<file path="src/rtl/delta_accum_scheduler_pkg.sv">
// Shared types, geometry constants and field helper for the delta accumulation scheduler.
// Conflict arbitration is compiled in with DELTA_SCHED_CONFLICT_ARB_EN.
package delta_sched_pkg;

    localparam int INPUT_CHANNEL      = 4;
    localparam int INDEX_NUM          = 4;
    localparam int INDEX_NUM_LOG      = 2;
    localparam int INDEX_WIDTH        = 8;
    localparam int OUTPUT_CHANNEL_LOG = 3;
    localparam int KERNEL_HEIGHT_LOG  = 1;
    localparam int KERNEL_WIDTH_LOG   = 1;

    localparam int IN_CH       = INPUT_CHANNEL;
    localparam int IDX_NUM     = INDEX_NUM;
    localparam int IDX_NUM_LOG = INDEX_NUM_LOG;
    localparam int IDX_W       = INDEX_WIDTH;
    localparam int OC_LOG      = OUTPUT_CHANNEL_LOG;
    localparam int KOFF        = KERNEL_HEIGHT_LOG + KERNEL_WIDTH_LOG;
    localparam int RR_W        = (IN_CH > 1) ? $clog2(IN_CH) : 1;

    typedef enum logic [1:0] {
        IDLE = 2'd0,
        RUN  = 2'd1,
        DONE = 2'd2
    } sched_state_t;

    typedef logic [IDX_NUM_LOG-1:0] idx_ptr_t;
    typedef logic [IDX_NUM_LOG:0]   idx_len_t;
    typedef logic [OC_LOG-1:0]      oc_t;

    localparam idx_len_t LEN_MAX = idx_len_t'(IDX_NUM);

    // Output-channel field of one index entry; bits below KOFF are kernel position.
    function automatic oc_t oc_of(input logic [IDX_W-1:0] entry);
        return oc_t'(entry >> KOFF);
    endfunction

endpackage

</file>
<file path="src/rtl/delta_accum_scheduler_if.sv">
// Bus between the index-list producer (master) and the scheduler (slave).
// Optional conflict arbitration inside the scheduler: DELTA_SCHED_CONFLICT_ARB_EN.
interface delta_accum_scheduler_if;
    import delta_sched_pkg::*;

    // start is a one-cycle request honoured only while idle; lists and lengths
    // must stay stable until done; w_en[c] means entry index_count[c] is consumed now.
    logic                                      start;
    logic                                      hold;
    idx_len_t [IN_CH-1:0]                      index_len;
    logic [IN_CH-1:0][IDX_NUM-1:0][IDX_W-1:0]  index_vals;
    logic [IN_CH-1:0]                          w_en;
    idx_ptr_t [IN_CH-1:0]                      index_count;
    logic                                      enable;
    logic                                      busy;
    logic                                      done;
    sched_state_t                              state;

    modport master (
        output start, hold, index_len, index_vals,
        input  w_en, index_count, enable, busy, done, state
    );

    modport slave (
        input  start, hold, index_len, index_vals,
        output w_en, index_count, enable, busy, done, state
    );

endinterface

</file>
<file path="src/rtl/delta_accum_scheduler_arb.sv">
// Round-robin grant of candidate channels, one grant per output channel per cycle.
// Without DELTA_SCHED_CONFLICT_ARB_EN every candidate is granted unconditionally.
module rr_conflict_arbiter
    import delta_sched_pkg::*;
(
    input  logic [IN_CH-1:0] cand_i,
`ifdef DELTA_SCHED_CONFLICT_ARB_EN
    input  oc_t [IN_CH-1:0]  tgt_i,
    input  logic [RR_W-1:0]  rr_i,
`endif
    output logic [IN_CH-1:0] grant_o
);

`ifdef DELTA_SCHED_CONFLICT_ARB_EN
    localparam int SUM_W = RR_W + 1;

    logic [(1<<OC_LOG)-1:0] taken;
    logic [SUM_W-1:0]       sum;
    logic [RR_W-1:0]        ch;

    // taken marks output channels already claimed earlier in this scan.
    always_comb begin
        grant_o = '0;
        taken   = '0;
        sum     = '0;
        ch      = '0;
        for (int i = 0; i < IN_CH; i++) begin
            sum = {1'b0, rr_i} + SUM_W'(i);
            if (sum >= SUM_W'(IN_CH)) begin
                sum = sum - SUM_W'(IN_CH);
            end
            ch = sum[RR_W-1:0];
            if (cand_i[ch] && !taken[tgt_i[ch]]) begin
                grant_o[ch]        = 1'b1;
                taken[tgt_i[ch]]   = 1'b1;
            end
        end
    end
`else
    assign grant_o = cand_i;
`endif

endmodule

</file>
<file path="src/rtl/delta_accum_scheduler.sv">
// Walks each input channel's index list and issues per-channel write grants.
// DELTA_SCHED_CONFLICT_ARB_EN enables output-channel conflict arbitration.
module delta_accum_scheduler
    import delta_sched_pkg::*;
(
    input  logic                    clock,
    input  logic                    reset,
    delta_accum_scheduler_if.slave  bus
);

    sched_state_t          state_q, state_d;
    idx_len_t [IN_CH-1:0]  rem_q, rem_d;
    idx_ptr_t [IN_CH-1:0]  cnt_q, cnt_d;
    logic [IN_CH-1:0]      cand;
    logic [IN_CH-1:0]      grant;
    logic [IN_CH-1:0]      w_en;
    logic                  run_go;
    logic                  any_len;

`ifdef DELTA_SCHED_CONFLICT_ARB_EN
    logic [RR_W-1:0]       rr_q, rr_d;
    oc_t [IN_CH-1:0]       tgt;

    always_comb begin
        for (int c = 0; c < IN_CH; c++) begin
            tgt[c] = oc_of(bus.index_vals[c][cnt_q[c]]);
        end
    end
`endif

    always_comb begin
        for (int c = 0; c < IN_CH; c++) begin
            cand[c] = (rem_q[c] != '0);
        end
    end

    rr_conflict_arbiter u_arb (
        .cand_i  (cand),
`ifdef DELTA_SCHED_CONFLICT_ARB_EN
        .tgt_i   (tgt),
        .rr_i    (rr_q),
`endif
        .grant_o (grant)
    );

    assign run_go = (state_q == RUN) && !bus.hold;
    assign w_en   = run_go ? grant : '0;

    always_comb begin
        state_d = state_q;
        rem_d   = rem_q;
        cnt_d   = cnt_q;
        any_len = 1'b0;
`ifdef DELTA_SCHED_CONFLICT_ARB_EN
        rr_d    = rr_q;
`endif
        case (state_q)
            IDLE: begin
                if (bus.start) begin
                    for (int c = 0; c < IN_CH; c++) begin
                        rem_d[c] = (bus.index_len[c] > LEN_MAX) ? LEN_MAX : bus.index_len[c];
                        cnt_d[c] = '0;
                        any_len  = any_len | (bus.index_len[c] != '0);
                    end
`ifdef DELTA_SCHED_CONFLICT_ARB_EN
                    rr_d = '0;
`endif
                    state_d = any_len ? RUN : DONE;
                end
            end
            RUN: begin
                if (!bus.hold) begin
                    for (int c = 0; c < IN_CH; c++) begin
                        if (w_en[c]) begin
                            cnt_d[c] = cnt_q[c] + idx_ptr_t'(1);
                            rem_d[c] = rem_q[c] - idx_len_t'(1);
                        end
                    end
`ifdef DELTA_SCHED_CONFLICT_ARB_EN
                    rr_d = (rr_q == RR_W'(IN_CH - 1)) ? '0 : rr_q + RR_W'(1);
`endif
                end
                // Exit only once a cycle has observed every list drained.
                if (rem_q == '0) begin
                    state_d = DONE;
                end
            end
            DONE: state_d = IDLE;
            default: state_d = IDLE;
        endcase
    end

    always_ff @(posedge clock) begin
        if (reset) begin
            state_q <= IDLE;
            rem_q   <= '0;
            cnt_q   <= '0;
`ifdef DELTA_SCHED_CONFLICT_ARB_EN
            rr_q    <= '0;
`endif
        end else begin
            state_q <= state_d;
            rem_q   <= rem_d;
            cnt_q   <= cnt_d;
`ifdef DELTA_SCHED_CONFLICT_ARB_EN
            rr_q    <= rr_d;
`endif
        end
    end

    assign bus.w_en        = w_en;
    assign bus.index_count = cnt_q;
    assign bus.enable      = run_go;
    assign bus.busy        = (state_q == RUN) || (state_q == DONE);
    assign bus.done        = (state_q == DONE);
    assign bus.state       = state_q;

endmodule

</file>
<file path="src/flat_wrapper.sv">
// flat-port wrapper written by rule: the top's interface ports become plain ports
module delta_accum_scheduler_flat import delta_sched_pkg::*;
  (clock, reset, bus_start, bus_hold, bus_index_len, bus_index_vals, bus_w_en, bus_index_count, bus_enable, bus_busy, bus_done, bus_state);
  delta_accum_scheduler_if bus_i ();
  input  logic clock;
  input  logic reset;
  input wire logic [$bits(bus_i.start)-1:0] bus_start;
  input wire logic [$bits(bus_i.hold)-1:0] bus_hold;
  input wire logic [$bits(bus_i.index_len)-1:0] bus_index_len;
  input wire logic [$bits(bus_i.index_vals)-1:0] bus_index_vals;
  output wire logic [$bits(bus_i.w_en)-1:0] bus_w_en;
  output wire logic [$bits(bus_i.index_count)-1:0] bus_index_count;
  output wire logic [$bits(bus_i.enable)-1:0] bus_enable;
  output wire logic [$bits(bus_i.busy)-1:0] bus_busy;
  output wire logic [$bits(bus_i.done)-1:0] bus_done;
  output wire logic [$bits(bus_i.state)-1:0] bus_state;
  assign bus_i.start = bus_start;
  assign bus_i.hold = bus_hold;
  assign bus_i.index_len = bus_index_len;
  assign bus_i.index_vals = bus_index_vals;
  assign bus_w_en = bus_i.w_en;
  assign bus_index_count = bus_i.index_count;
  assign bus_enable = bus_i.enable;
  assign bus_busy = bus_i.busy;
  assign bus_done = bus_i.done;
  assign bus_state = bus_i.state;
  delta_accum_scheduler u_core (.clock(clock), .reset(reset), .bus(bus_i));
endmodule
</file>
<file path="config.mk">
export PLATFORM = asap7
export DESIGN_NAME = delta_accum_scheduler_flat
export DESIGN_NICKNAME = d
export VERILOG_FILES = /design/src/rtl/delta_accum_scheduler_pkg.sv /design/src/rtl/delta_accum_scheduler_if.sv /design/src/rtl/delta_accum_scheduler_arb.sv /design/src/rtl/delta_accum_scheduler.sv /design/src/flat_wrapper.sv
export SDC_FILE = /design/constraint.sdc
export NUM_CORES = 1
export LEC_CHECK = 0
export BUFFER_PORTS_ARGS = -buffer_cell BUFx2_ASAP7_75t_R
export CORE_AREA = 1 1 8.4 8.6
export CORNER = TC
export DETAILED_ROUTE_END_ITERATION = 7
export DIE_AREA = 0 0 9.4 9.6
export PLACE_DENSITY = 0.89
export SKIP_CTS_REPAIR_TIMING = 1
export SLEW_MARGIN = 20
export SYNTH_ARGS = -nofsm -noshare
export SYNTH_HDL_FRONTEND = slang
export SYNTH_SLANG_ARGS = --single-unit
</file>
<file path="constraint.sdc">
# times in ps, capacitances in fF
create_clock -name clock -period 240 [get_ports clock]
set_input_delay 24 -clock clock [delete_from_list [all_inputs] [get_ports clock]]
set_output_delay 24 -clock clock [all_outputs]
set_load 3 [all_outputs]
</file>
# Word-level counts from Yosys, hierarchy flattened
# Cells that the tools add are included.
# word_totals
register_bits	22
input_bits	144
# op_classes
addsub	8
reduce_logical	19
bitwise	3
n_mux	23
magnitude_cmp	4
n_eq_ne	9
# ops
op	count
$mux W12	2
$mux W3	8
$pmux W12 S2	1
$reduce_bool A3 Y1	8
$mux W8	2
$pmux W8 S2	1
$reduce_and A4 Y1	4
$mux W2	7
$gt A3 B3 Y1 const B	4
$logic_not A12 Y1	1
$ne A2 B2 Y1 const B	6
$sub A3 B1 Y3 const B	4
$add A2 B1 Y2 const B	4
$mux W4	1
$pmux W2 S2	1
$or A1 B1 Y1	3
$eq A2 B1 Y1 const B	1
$eq A2 B2 Y1 const B	1
$logic_not A2 Y1	1
$ne A2 B1 Y1 const B	1
$reduce_and A2 Y1	1
$reduce_bool A2 Y1	1
$logic_and A1 B1 Y1	1
$logic_not A1 Y1	1
$logic_or A1 B1 Y1	1

# Longest topological paths before layout
# Gate-level depths: netlist of run 1.
# logic_depth
ltp_word	7
mapped_depth	6

# By module
# A second synthesis of run 1 with hierarchy kept.
# unflattened
cells_unflattened	175
area_unflattened_um2	20.806
# modules_own_cells
mod	cells_each	area_each_um2	n_inst	seq_area_each_um2
delta_accum_scheduler	171	20.514	1	6.415
rr_conflict_arbiter	4	0.292	1	0.000

# Worst setup path after synthesis of run 1
# No wires, ideal clock.
# synth_path
path_kind	register to register
startpoint	register u_core.rem_q[3] (netlist name)
endpoint	register u_core.cnt_q (netlist bit u_core.bus.index_count[3])
slack_ps	23.8
setup_time_ps	17.8
arrival_ps	198.4
path_stages_with_launch	6
period_less_slack_ps	216.2
required_ps	222.2
path_cell_list	DFFHQNx1 > AND3x1 > OR4x2 > INVx2 > AO21x1 > OA21x2
# synth_between
elab_chain_len	4
# synth_rtl
item	line_no	text
from (decl)	delta_accum_scheduler.sv:12	idx_len_t [IN_CH-1:0] rem_q, rem_d;
from (signal assigned)	delta_accum_scheduler.sv:103	rem_q <= rem_d;
$reduce_bool A3 Y1	delta_accum_scheduler.sv:33	cand[c] = (rem_q[c] != '0);
$mux W4	delta_accum_scheduler.sv:47	assign w_en = run_go ? grant : '0;
net bus_w_en[1]	flat_wrapper.sv:11	output wire logic [$bits(bus_i.w_en)-1:0] bus_w_en;
$ne A2 B2 Y1 (no source line)	--	
$reduce_and A4 Y1 (no source line)	--	
to (signal assigned)	delta_accum_scheduler.sv:104	cnt_q <= cnt_d;
to (decl)	delta_accum_scheduler.sv:13	idx_ptr_t [IN_CH-1:0] cnt_q, cnt_d;
# The timed path passes the listed nets, and every way through them passes these cells.
# A chain may end at the register's enable or synchronous reset.

# Final worst setup path of run 1
# layout_path
startpoint	register u_core.state_q[1], in the netlist u_core.bus.state[1]
endpoint	output port bus_w_en[2]
# layout_between
elab_chain_len	3
# layout_rtl
item	line_no	text
from (decl)	delta_accum_scheduler.sv:11	sched_state_t state_q, state_d;
from (signal assigned)	delta_accum_scheduler.sv:102	state_q <= state_d;
$eq A2 B1 Y1	delta_accum_scheduler.sv:46	assign run_go = (state_q == RUN) && !bus.hold;
$logic_and A1 B1 Y1	delta_accum_scheduler.sv:46	
$mux W4	delta_accum_scheduler.sv:47	
to (decl)	flat_wrapper.sv:11	
# Every way passes these cells.

==> results of run 1 <==
==> sequential cells by signal (all words and copies together), names as in the netlist <==
signal and count:
u_core.bus.state 2, u_core.rem_q 12, u_core.bus.index_count 8
==> through the flow <==
step                hold slack, ps    util  cells  instance area (um^2)
CTS                         -11.78  0.4523    264                 24.22
floorplan                    30.96       -    168                 19.46
finish                       5.664  0.4910    280                 26.29
detailed placement           51.51  0.4469    260                 23.93
global placement             51.06  0.4469    260                 23.93
global route                 5.006  0.4910    280                 26.29
==> cells by family after synthesis <==
family,Yosys count,synth area share
simple gates,66,0.3146
buf+inv,38,0.1206
flops,22,0.3296
compound gates,42,0.2352
==> power breakdown <==
group	internal, uW	total [uW]	switching [uW]
Combinational	79.7	156	75.9
Sequential	126	134	7.59
Clock	14.8	51.6	36.8
Total	221	341	120
==> final timing paths <==
kind	start	end	slack [ps]	depth (start not counted)
max	u_core.bus.state[1]	bus_w_en[2]	-30	5
min	bus_index_len[2]	u_core.rem_q[2]	6	3
max reg2reg	u_core.bus.state[1]	u_core.rem_q[6]	2	5
min reg2reg	u_core.bus.index_count[6]	u_core.bus.index_count[6]	64	2
==> cell type report <==
class | instances | area [um^2] | share of cell area
clock buffers | 3 | 0.2187 | 0.008319
repair buffers | 61 | 5.599 | 0.2130
well taps | 54 | 1.575 | 0.05990
flip-flops and latches | 22 | 6.415 | 0.2440
clock inverters | 1 | 0.07290 | 0.002773
multi-input cells | 108 | 10.82 | 0.4115
inverters | 31 | 1.589 | 0.06045
==> routing by layer <==
layer  up-vias  GRT usage
M1         716          -
M2         951     0.1354
M3         160     0.1083
M4          13    0.02646
M5           0    0.01509
M6           0          0
M7           -          0
==> worst min-delay path, cell delays in order <==
cell and delay (ps):
BUFx2_ASAP7_75t_R 15, BUFx2_ASAP7_75t_R 19, AO32x1_ASAP7_75t_R 19
==> cell usage in the layout, fill, tap and decap left out, drive strengths merged <==
cell type   n
OR2         1
OR3         6
AOI21       3
AO32        6
AND4        6
OR4        12
AND2       10
BUF        64
INV        32
NOR2        4
AOI211      1
OA21        6
DFFHQN     22
NAND2      13
AO21       17
OAI21       1
AO33        7
OR5         1
OA211       1
AND3       13
==> impl_metrics.tcl, run 1 <==
set metrics [dict create \
    post_synth_main_area_contributors "DFFHQNx1_ASAP7_75t_R, AO21x1_ASAP7_75t_R, AND3x1_ASAP7_75t_R, NAND2x1_ASAP7_75t_R, INVx1_ASAP7_75t_R" \
    grt.total_usage 0.05856 \
    synth.cells.most_frequent "INVx1_ASAP7_75t_R, DFFHQNx1_ASAP7_75t_R, AO21x1_ASAP7_75t_R, AND3x1_ASAP7_75t_R, NAND2x1_ASAP7_75t_R" \
    hold_path.class "input pin to flop" \
    grt_remaining_overflow 0 \
    max_clock_freq_ghz 3.706 \
    netlist_instances 168 \
    topRoutingLayerUsed "M5" \
    grt_pass1_wl_um 686 \
    num_antenna_cells 0 \
    syn-mean-instance-area_um2 0.1159 \
    ys_dominant_reg_cell "DFFHQNx1_ASAP7_75t_R" \
    layout_worst_path_cycle_share 1.124 \
    startpoint_type "flop" \
    cap_violations 0 \
    grt_setup_unrepaired "true" \
    yosys.cell_types.count 27 \
    synthesis.area_um2 19.46 \
    crit_buf_inv 4 \
    final_routed_drc_violation_total 0 \
    pin_count 161 \
    report.final.setup_viol 6 \
    yosys_register_bits 22 \
    worst_path_cell_chain "BUFx6f, INVx8, OR4x2, INVx2, BUFx6f" \
    power_per_cell_area_mw_per_mm2 12970 \
    critical_path.endpoint_type "primary output" \
    post_dr_wirelength_cell_um 1.646 \
    fin_crit_ps 269.8 \
    cts.sink_count 22 \
    ant_nets 0 \
    cts.path.max_buffers 2 \
    wirelength_m2_um 162 \
    die_w_um 9.400 \
    data_required_time_of_the_critical_path_ps 216 \
    drt-initial-drc-count 40 \
    clock_latency_ps 51 \
    gp_congestion 0.5039 \
    detailed_place_hpwl_um 331 \
    vias_in_the_first_global_route 1557 \
    cts.clk_slew.worst_paths_ps 44 \
    worst_slew_pin_slew_ps 74.75 \
    yosysWarnings 1 \
    timing_max_transition_violations_final 0 \
    run_status "finished, violations left" \
    final.setup_skew_ps 6.405 \
    synth-async-reset-ratio 0 \
    p_total_uw 341.0 \
    hold_viol_final 0 \
    arrival_ps 246 \
    m4_length_um 70 \
    clock_tree.htree_level_count 1 \
    synth_largest_area_cell "DFFHQNx1_ASAP7_75t_R" \
    violations_in_the_final_reports "negative setup slack" \
    routed_wirelength_um 461 \
    timing.critical_path.fanout_max 8 \
    most_common_cell_in_the_synthesized_netlist "INVx1_ASAP7_75t_R" \
    grt_start_max_net_pins 15 \
    die_area_um2 90.24 \
    timing.setup.tns_ps -133.4 \
    synth_fp_nets 312 \
    core.rowCount 27 \
    initial_core_util 0.3636 \
    biggest_cell_delay_along_the_critical_path_ps 70 \
    detailroute.wirelength.m3_um 215 \
    flow.area_growth_from_synthesis_pct 35.06 \
    clk_root_buffer_cell "BUFx2_ASAP7_75t_R" \
    detailroute.via_count 1840 \
    critPathTopFamily "buffers and inverters" \
    final_layout_size_suffix_gt1_frac 0.4425 \
    pre_cts_slack_ps 13.17 \
    placement.io_buffers 32 \
    slew-limit-headroom 0.7664 \
    ys_seq_area_frac 0.3296 \
    yosysTopAreaCellShare 0.3296 \
    total_leakage_power_uw 0.02672 \
    cts-buffers-inserted 3 \
    avgViaCountPerCell 6.571 \
    max-vdd-ir-drop_v 0.003660 \
    finish.net_count 371 \
    fillerInstances 255 \
    crit_slowest_cell "DFFHQNx1_ASAP7_75t_R" \
    critPathKind "flop to primary output" \
    critPathMostFrequentCell "BUFx6f_ASAP7_75t_R" \
    die_y_um 9.600 \
    cts_tree "built" \
    final_critical_path_setup_slack_ps -29.85 \
    core_region_area_um2 53.54 \
    drt_pre_antenna_iters 4 \
]
Power figures use the tool's default switching activity.
==> run 2: changes to the inputs <==
CORE_AREA = 1 1 8.7 8.9   (was 1 1 8.4 8.6)
DIE_AREA = 0 0 9.7 9.9   (was 0 0 9.4 9.6)
PLACE_DENSITY = 0.86   (was 0.89)
clock period = 220 ps   (was 240 ps; I/O delays follow)
==> run 2 against run 1 <==
Compared with the run above:
- non-clock buffer count increased by 3
- largest cell class unchanged
- routed wire length decreased by 0.43%
- sequential share of layout area decreased by 0.56 points
- the flow still finishes with violations (negative setup slack)
- clock power increased by 9.3%
- final area increased by 2.3%
- worst hold slack got worse by 1.4 ps
- setup slack got worse by 9.8 ps
- count of clock-buffer cells in the layout unchanged
- critical path depth unchanged
- clock skew decreased by 1.4 ps
- register-to-register slack got worse by 11 ps
==> impl_metrics.tcl, run 2 (same netlist as run 1, synthesis figures left out) <==
set metrics [dict create \
    drt_pre_antenna_iters 3 \
    timing.critical_path.fanout_max 8 \
    grt.total_usage 0.05563 \
    run_status "finished, violations left" \
    avgViaCountPerCell 6.298 \
    timing.hold.ws_ps 4.231 \
    final.setup_skew_ps 4.971 \
    data_required_time_of_the_critical_path_ps 198 \
    layout.cells.most_common "BUFx2_ASAP7_75t_R" \
    final_critical_path_setup_slack_ps -39.60 \
    power.share.clock 0.149 \
    multiInputGateArea_um2 10.99 \
    cts.sink_count 22 \
    timing_max_transition_violations_final 0 \
    p_seq_frac 0.385 \
    combinationalPowerShare 0.466 \
    report.final.setup_viol 21 \
    power_per_cell_area_mw_per_mm2 14050 \
    max-vdd-ir-drop_v 0.003820 \
    final_layout_size_suffix_gt1_frac 0.4585 \
    clock_latency_ps 51 \
    layout_worst_path_cycle_share 1.180 \
    drt-initial-drc-count 43 \
    slew-limit-headroom 0.8263 \
    arrival_ps 238 \
    setup_slack_reg_to_reg_ps -9 \
    cts_tree "built" \
    grt_pass1_wl_um 697 \
    hold_path.class "input pin to flop" \
    final_routed_drc_violation_total 0 \
    die_area_um2 96.03 \
    gp_congestion 0.5036 \
    max_clock_freq_ghz 3.852 \
    startpoint_type "flop" \
    cts.clk_slew.worst_paths_ps 43 \
    power.internal_uw 245.7 \
    detailroute.via_count 1795 \
    die_w_um 9.700 \
    die_y_um 9.900 \
    violations_in_the_final_reports "negative setup slack" \
    grt_remaining_overflow 0 \
    cts-buffers-inserted 3 \
    ant_nets 0 \
    routed_wirelength_um 459 \
    fin_crit_ps 259.6 \
    clock_tree.htree_level_count 1 \
    grt_setup_unrepaired "true" \
    critPathKind "flop to primary output" \
    vias_in_the_first_global_route 1618 \
    worst_slew_pin_slew_ps 55.60 \
    largest_register "u_core.rem_q" \
    placement.io_buffers 32 \
    area.sequential_um2 6.415 \
    largest_register_ffs 12 \
    pin_count 161 \
    post_dr_wirelength_cell_um 1.611 \
    flow.area_growth_from_synthesis_pct 38.20 \
    layout.cells.most_common_list "BUFx2_ASAP7_75t_R, INVx1_ASAP7_75t_R, DFFHQNx1_ASAP7_75t_R" \
    total_leakage_power_uw 0.02750 \
    finish.net_count 374 \
    hold_viol_final 0 \
    swShare 0.3498 \
    timing.setup.tns_ps -300.1 \
    initial_core_util 0.3358 \
    grt_start_max_net_pins 14 \
    critical_path.endpoint_type "primary output" \
    fillerInstances 286 \
    num_antenna_cells 0 \
    cts.path.max_buffers 2 \
    core_region_area_um2 57.97 \
    switching_power_uw 132.2 \
    core.rowCount 28 \
    cap_violations 0 \
    clk_root_buffer_cell "BUFx2_ASAP7_75t_R" \
    detailed_place_hpwl_um 350.8 \
]
==> run 2: cell types whose count changed in the layout (fill, tap and decap cells not counted) <==
cell / before / now
BUFx4f_ASAP7_75t_R: 2 / 3
BUFx3_ASAP7_75t_R: 18 / 21
AND3x4_ASAP7_75t_R: 0 / 2
AND2x4_ASAP7_75t_R: 2 / 1
BUFx2_ASAP7_75t_R: 33 / 31
BUFx6f_ASAP7_75t_R: 11 / 12
AND2x2_ASAP7_75t_R: 8 / 9
AND3x1_ASAP7_75t_R: 13 / 11
==> run 2: per-layer routing <==
layer / vias up / wire length, um / global-route usage
M4: 11 / 54 / 0.02398
M2: 923 / 177 / 0.1242
M3: 139 / 219 / 0.1093
M6: 0 / 0 / 0
M7: - / 0 / 0
M1: 722 / - / -
M5: 0 / 8 / 0.01231
==> run 2: worst max-delay path: stages (launching register included) <==
cell and delay, ps:
DFFHQNx1_ASAP7_75t_R 65, BUFx6f_ASAP7_75t_R 26, INVx8_ASAP7_75t_R 9, OR4x2_ASAP7_75t_R 48, INVx2_ASAP7_75t_R 16, BUFx6f_ASAP7_75t_R 19
==> run 2: stage by stage <==
step	setup WS [ps]	instance area (um^2)	power, uW	utilization	cells
6_report	-39.60	26.90	378.0	0.4640	285
5_1_grt	-47.20	26.90	387.3	0.4640	285
4_1_cts	-50.20	24.63	352.1	0.4248	270
3_5_place_dp	-1.599	24.33	300.8	0.4198	266
3_3_place_gp	-1.396	24.33	299.1	0.4198	266
2_1_floorplan	3.850	19.46	263.3	-	168
==> run 2: worst paths after layout <==
| kind | endpoint | start | depth (start not counted) |
|---|---|---|---|
| max | bus_w_en[1] | u_core.bus.state[1] | 5 |
| min | u_core.rem_q[5] | bus_index_len[5] | 3 |
| max reg2reg | u_core.rem_q[6] | u_core.bus.state[1] | 6 |
| min reg2reg | u_core.bus.index_count[0] | u_core.bus.index_count[0] | 2 |
==> run 2: final cells by class <==
class / instances / share of cell area
clock buffer: 3 / 0.008130
clock inverter: 1 / 0.002710
inverter: 31 / 0.05908
multi-input combinational: 108 / 0.4087
sequential: 22 / 0.2385
tap: 56 / 0.06070
timing repair buffer: 64 / 0.2222
==> run 2: power groups by stage <==
stage	combinational, uW	clock [uW]	sequential (uW)
2_1_floorplan	111	0	153
3_3_place_gp	148	0	151
3_5_place_dp	150	0	151
4_1_cts	150	56.5	145
5_1_grt	182	59.1	146
6_report	176	56.4	146
==> run 3: changes to the inputs <==
ABC_AREA = 1   (was not set)
CORE_AREA = 1 1 9.5 9.7   (was 1 1 8.7 8.9)
DIE_AREA = 0 0 10.5 10.7   (was 0 0 9.7 9.9)
==> run 3 against run 2 <==
Compared with the run above:
- the flow still finishes with violations (negative setup slack)
- largest cell class unchanged
- largest power group unchanged
- routed wire length is 9.8% higher
- final area up 32%
- utilization rose by 3.8 points
- setup slack better by 11 ps
- worst hold slack gained 4.8 ps
- sequential cell count stayed put
- clock skew is 0.92 ps lower
- critical path depth unchanged
- first-iteration DRC count fell by 74%
- final cell count rose by 24%
- area after synthesis rose by 36%
==> impl_metrics.tcl, run 3 <==
set metrics [dict create \
    finish.net_count 435 \
    avgViaCountPerCell 5.540 \
    synth-async-reset-ratio 0 \
    die_area_um2 112.4 \
    hold_viol_final 0 \
    pin_count 161 \
    vias_in_the_first_global_route 1884 \
    timing_max_transition_violations_final 0 \
    synth_largest_area_cell "DFFHQNx1_ASAP7_75t_R" \
    cap_violations 0 \
    flow.area_growth_from_synthesis_pct 33.79 \
    core.rowCount 31 \
    layout.cells.most_common_list "BUFx3_ASAP7_75t_R, OAI21x1_ASAP7_75t_R, NAND2x1_ASAP7_75t_R, BUFx2_ASAP7_75t_R, INVx1_ASAP7_75t_R" \
    startpoint_type "flop" \
    drt_pre_antenna_iters 3 \
    critical_path.endpoint_type "primary output" \
    grt.total_usage 0.05503 \
    m4_length_um 44 \
    stdcell_area_um2 35.39 \
    power_per_cell_area_mw_per_mm2 13990 \
    data_required_time_of_the_critical_path_ps 198 \
    post_synth_main_area_contributors "DFFHQNx1_ASAP7_75t_R, OAI21x1_ASAP7_75t_R, AOI21x1_ASAP7_75t_R, NAND2x1_ASAP7_75t_R, NOR2x1_ASAP7_75t_R" \
    clk_root_buffer_cell "BUFx2_ASAP7_75t_R" \
    post_dr_wirelength_cell_um 1.432 \
    layout_worst_path_cycle_share 1.128 \
    fin_cells 352 \
    synth_fp_nets 366 \
    drt-initial-drc-count 11 \
    layout.cells.most_common "BUFx3_ASAP7_75t_R" \
    final.setup_skew_ps 4.051 \
    setup_slack_reg_to_reg_ps -21 \
    routed_wirelength_um 504 \
    max_clock_freq_ghz 4.030 \
    dp.cells 336 \
    hold_path.class "input pin to flop" \
    grt_pass1_wl_um 795 \
    yosysWarnings 1 \
    synth.cells.most_frequent "NAND2x1_ASAP7_75t_R, OAI21x1_ASAP7_75t_R, INVx1_ASAP7_75t_R, AOI21x1_ASAP7_75t_R, NOR2x1_ASAP7_75t_R" \
    ys_dominant_reg_cell "DFFHQNx1_ASAP7_75t_R" \
    biggest_cell_delay_along_the_critical_path_ps 75 \
    timing.setup.tns_ps -389.8 \
    largest_register_ffs 12 \
    grt_remaining_overflow 0 \
    clock_tree.htree_level_count 1 \
    synthesis.area_um2 26.45 \
    wirelength_m2_um 184 \
    most_common_cell_in_the_synthesized_netlist "NAND2x1_ASAP7_75t_R" \
    yosys_register_bits 22 \
    clock_latency_ps 50 \
    yosysTopAreaCellShare 0.2426 \
    slew-limit-headroom 0.7053 \
    worst_slew_pin_slew_ps 94.31 \
    run_status "finished, violations left" \
    violations_in_the_final_reports "negative setup slack" \
    final_critical_path_setup_slack_ps -28.12 \
    detailroute.wirelength.m3_um 260 \
    placed_area_um2 32.22 \
    largest_register "u_core.rem_q" \
    post-route-util 0.5019 \
    netlist_instances 222 \
    die_y_um 10.70 \
    fillerInstances 319 \
    cts.clk_slew.worst_paths_ps 41 \
    ys_seq_area_frac 0.2426 \
    worst_path_cell_chain "INVx5, NAND2x2, NOR2x2, AND2x2, BUFx2" \
    crit_slowest_cell "DFFHQNx1_ASAP7_75t_R" \
    cts.path.max_buffers 2 \
    p_total_uw 495.2 \
    core_region_area_um2 70.51 \
    final_routed_drc_violation_total 0 \
    cts.sink_count 22 \
    timing.critical_path.fanout_max 5 \
    initial_core_util 0.3751 \
    detailed_place_hpwl_um 397.5 \
    total_leakage_power_uw 0.03276 \
    die_w_um 10.50 \
    fin_crit_ps 248.1 \
    detailroute.via_count 1950 \
    gp_congestion 0.4994 \
    cts_tree "built" \
    max-vdd-ir-drop_v 0.003706 \
    yosys.cell_types.count 22 \
    ant_nets 0 \
    arrival_ps 226 \
    critPathKind "flop to primary output" \
    final_layout_size_suffix_gt1_frac 0.4241 \
    report.final.setup_viol 29 \
    num_antenna_cells 0 \
    multiInputGateArea_um2 18.04 \
    area.sequential_um2 6.415 \
    placement.io_buffers 32 \
    cts-buffers-inserted 3 \
    grt_start_max_net_pins 14 \
    syn-mean-instance-area_um2 0.1191 \
    grt_setup_unrepaired "true" \
]
==> run 3: changes by cell type after synthesis, moves of 13 or more <==
cell,previous run,this run
OAI21x1_ASAP7_75t_R,1,31
AOI21x1_ASAP7_75t_R,3,25
AND3x1_ASAP7_75t_R,13,0
NOR2x1_ASAP7_75t_R,4,24
NAND2x1_ASAP7_75t_R,13,33
AO21x1_ASAP7_75t_R,17,3
==> run 3: area by class of cell <==
| class | count | share of cell area |
|---|---|---|
| multi-input cells | 158 | 0.5097 |
| repair buffers | 73 | 0.2035 |
| flip-flops and latches | 22 | 0.1813 |
| well taps | 62 | 0.05109 |
| inverters | 33 | 0.04615 |
| clock buffers | 3 | 0.006180 |
| clock inverters | 1 | 0.002060 |
==> run 3: where the power goes <==
part	leakage, uW	total [uW]	internal, uW	switching, uW
sequential	0.00491	152	140	11.9
clock	0.000281	56.0	16.1	39.8
combinational	0.0276	287	130	157
==> run 3: worst paths after layout <==
kind	start	end	cells after the start
setup / recovery	u_core.bus.state[0]	bus_w_en[2]	5
hold / removal	bus_start	u_core.bus.state[0]	4
setup reg to reg	u_core.bus.state[0]	u_core.rem_q[11]	9
hold reg to reg	u_core.bus.index_count[6]	u_core.bus.index_count[6]	1
==> run 3: kinds of logic (layout without fill, tap and decap cells) <==
| logic type | Yosys count | count (layout) | synth area share |
|---|---|---|---|
| AOI/OAI and AO/OA | 61 | 61 | 0.2663 |
| DFF | 22 | 22 | 0.2426 |
| and+or+nand+nor | 88 | 88 | 0.3374 |
| xor gates and xnor gates | 9 | 9 | 0.05458 |
| buffers and inverters | 42 | 110 | 0.09923 |
==> run 3: metal layers <==
metal | GRT usage | share of wire | vias up
M4 | 0.01911 | 0.087 | 16
M5 | 0.01950 | 0.028 | 0
M1 | - | - | 829
M2 | 0.1166 | 0.37 | 1025
M6 | 0 | 0 | 0
M3 | 0.1118 | 0.52 | 80
M7 | 0 | 0 | -
==> run 3: per-stage QoR <==
stage	worst slack [ps]	hold WS (ps)
floorplan	-30.10	47.92
global placement	-17.70	55.81
detailed placement	-20.47	56.41
CTS	-68.16	-5.877
global route	-36.64	9.365
finish	-28.12	9.075
==> run 3: worst max-delay path, delay by kind of cell (launching register included) <==
kind                   cells  cell delay, ps
DFF                        1              75
and+or+nand+nor            3              63
buffers and inverters      2              36
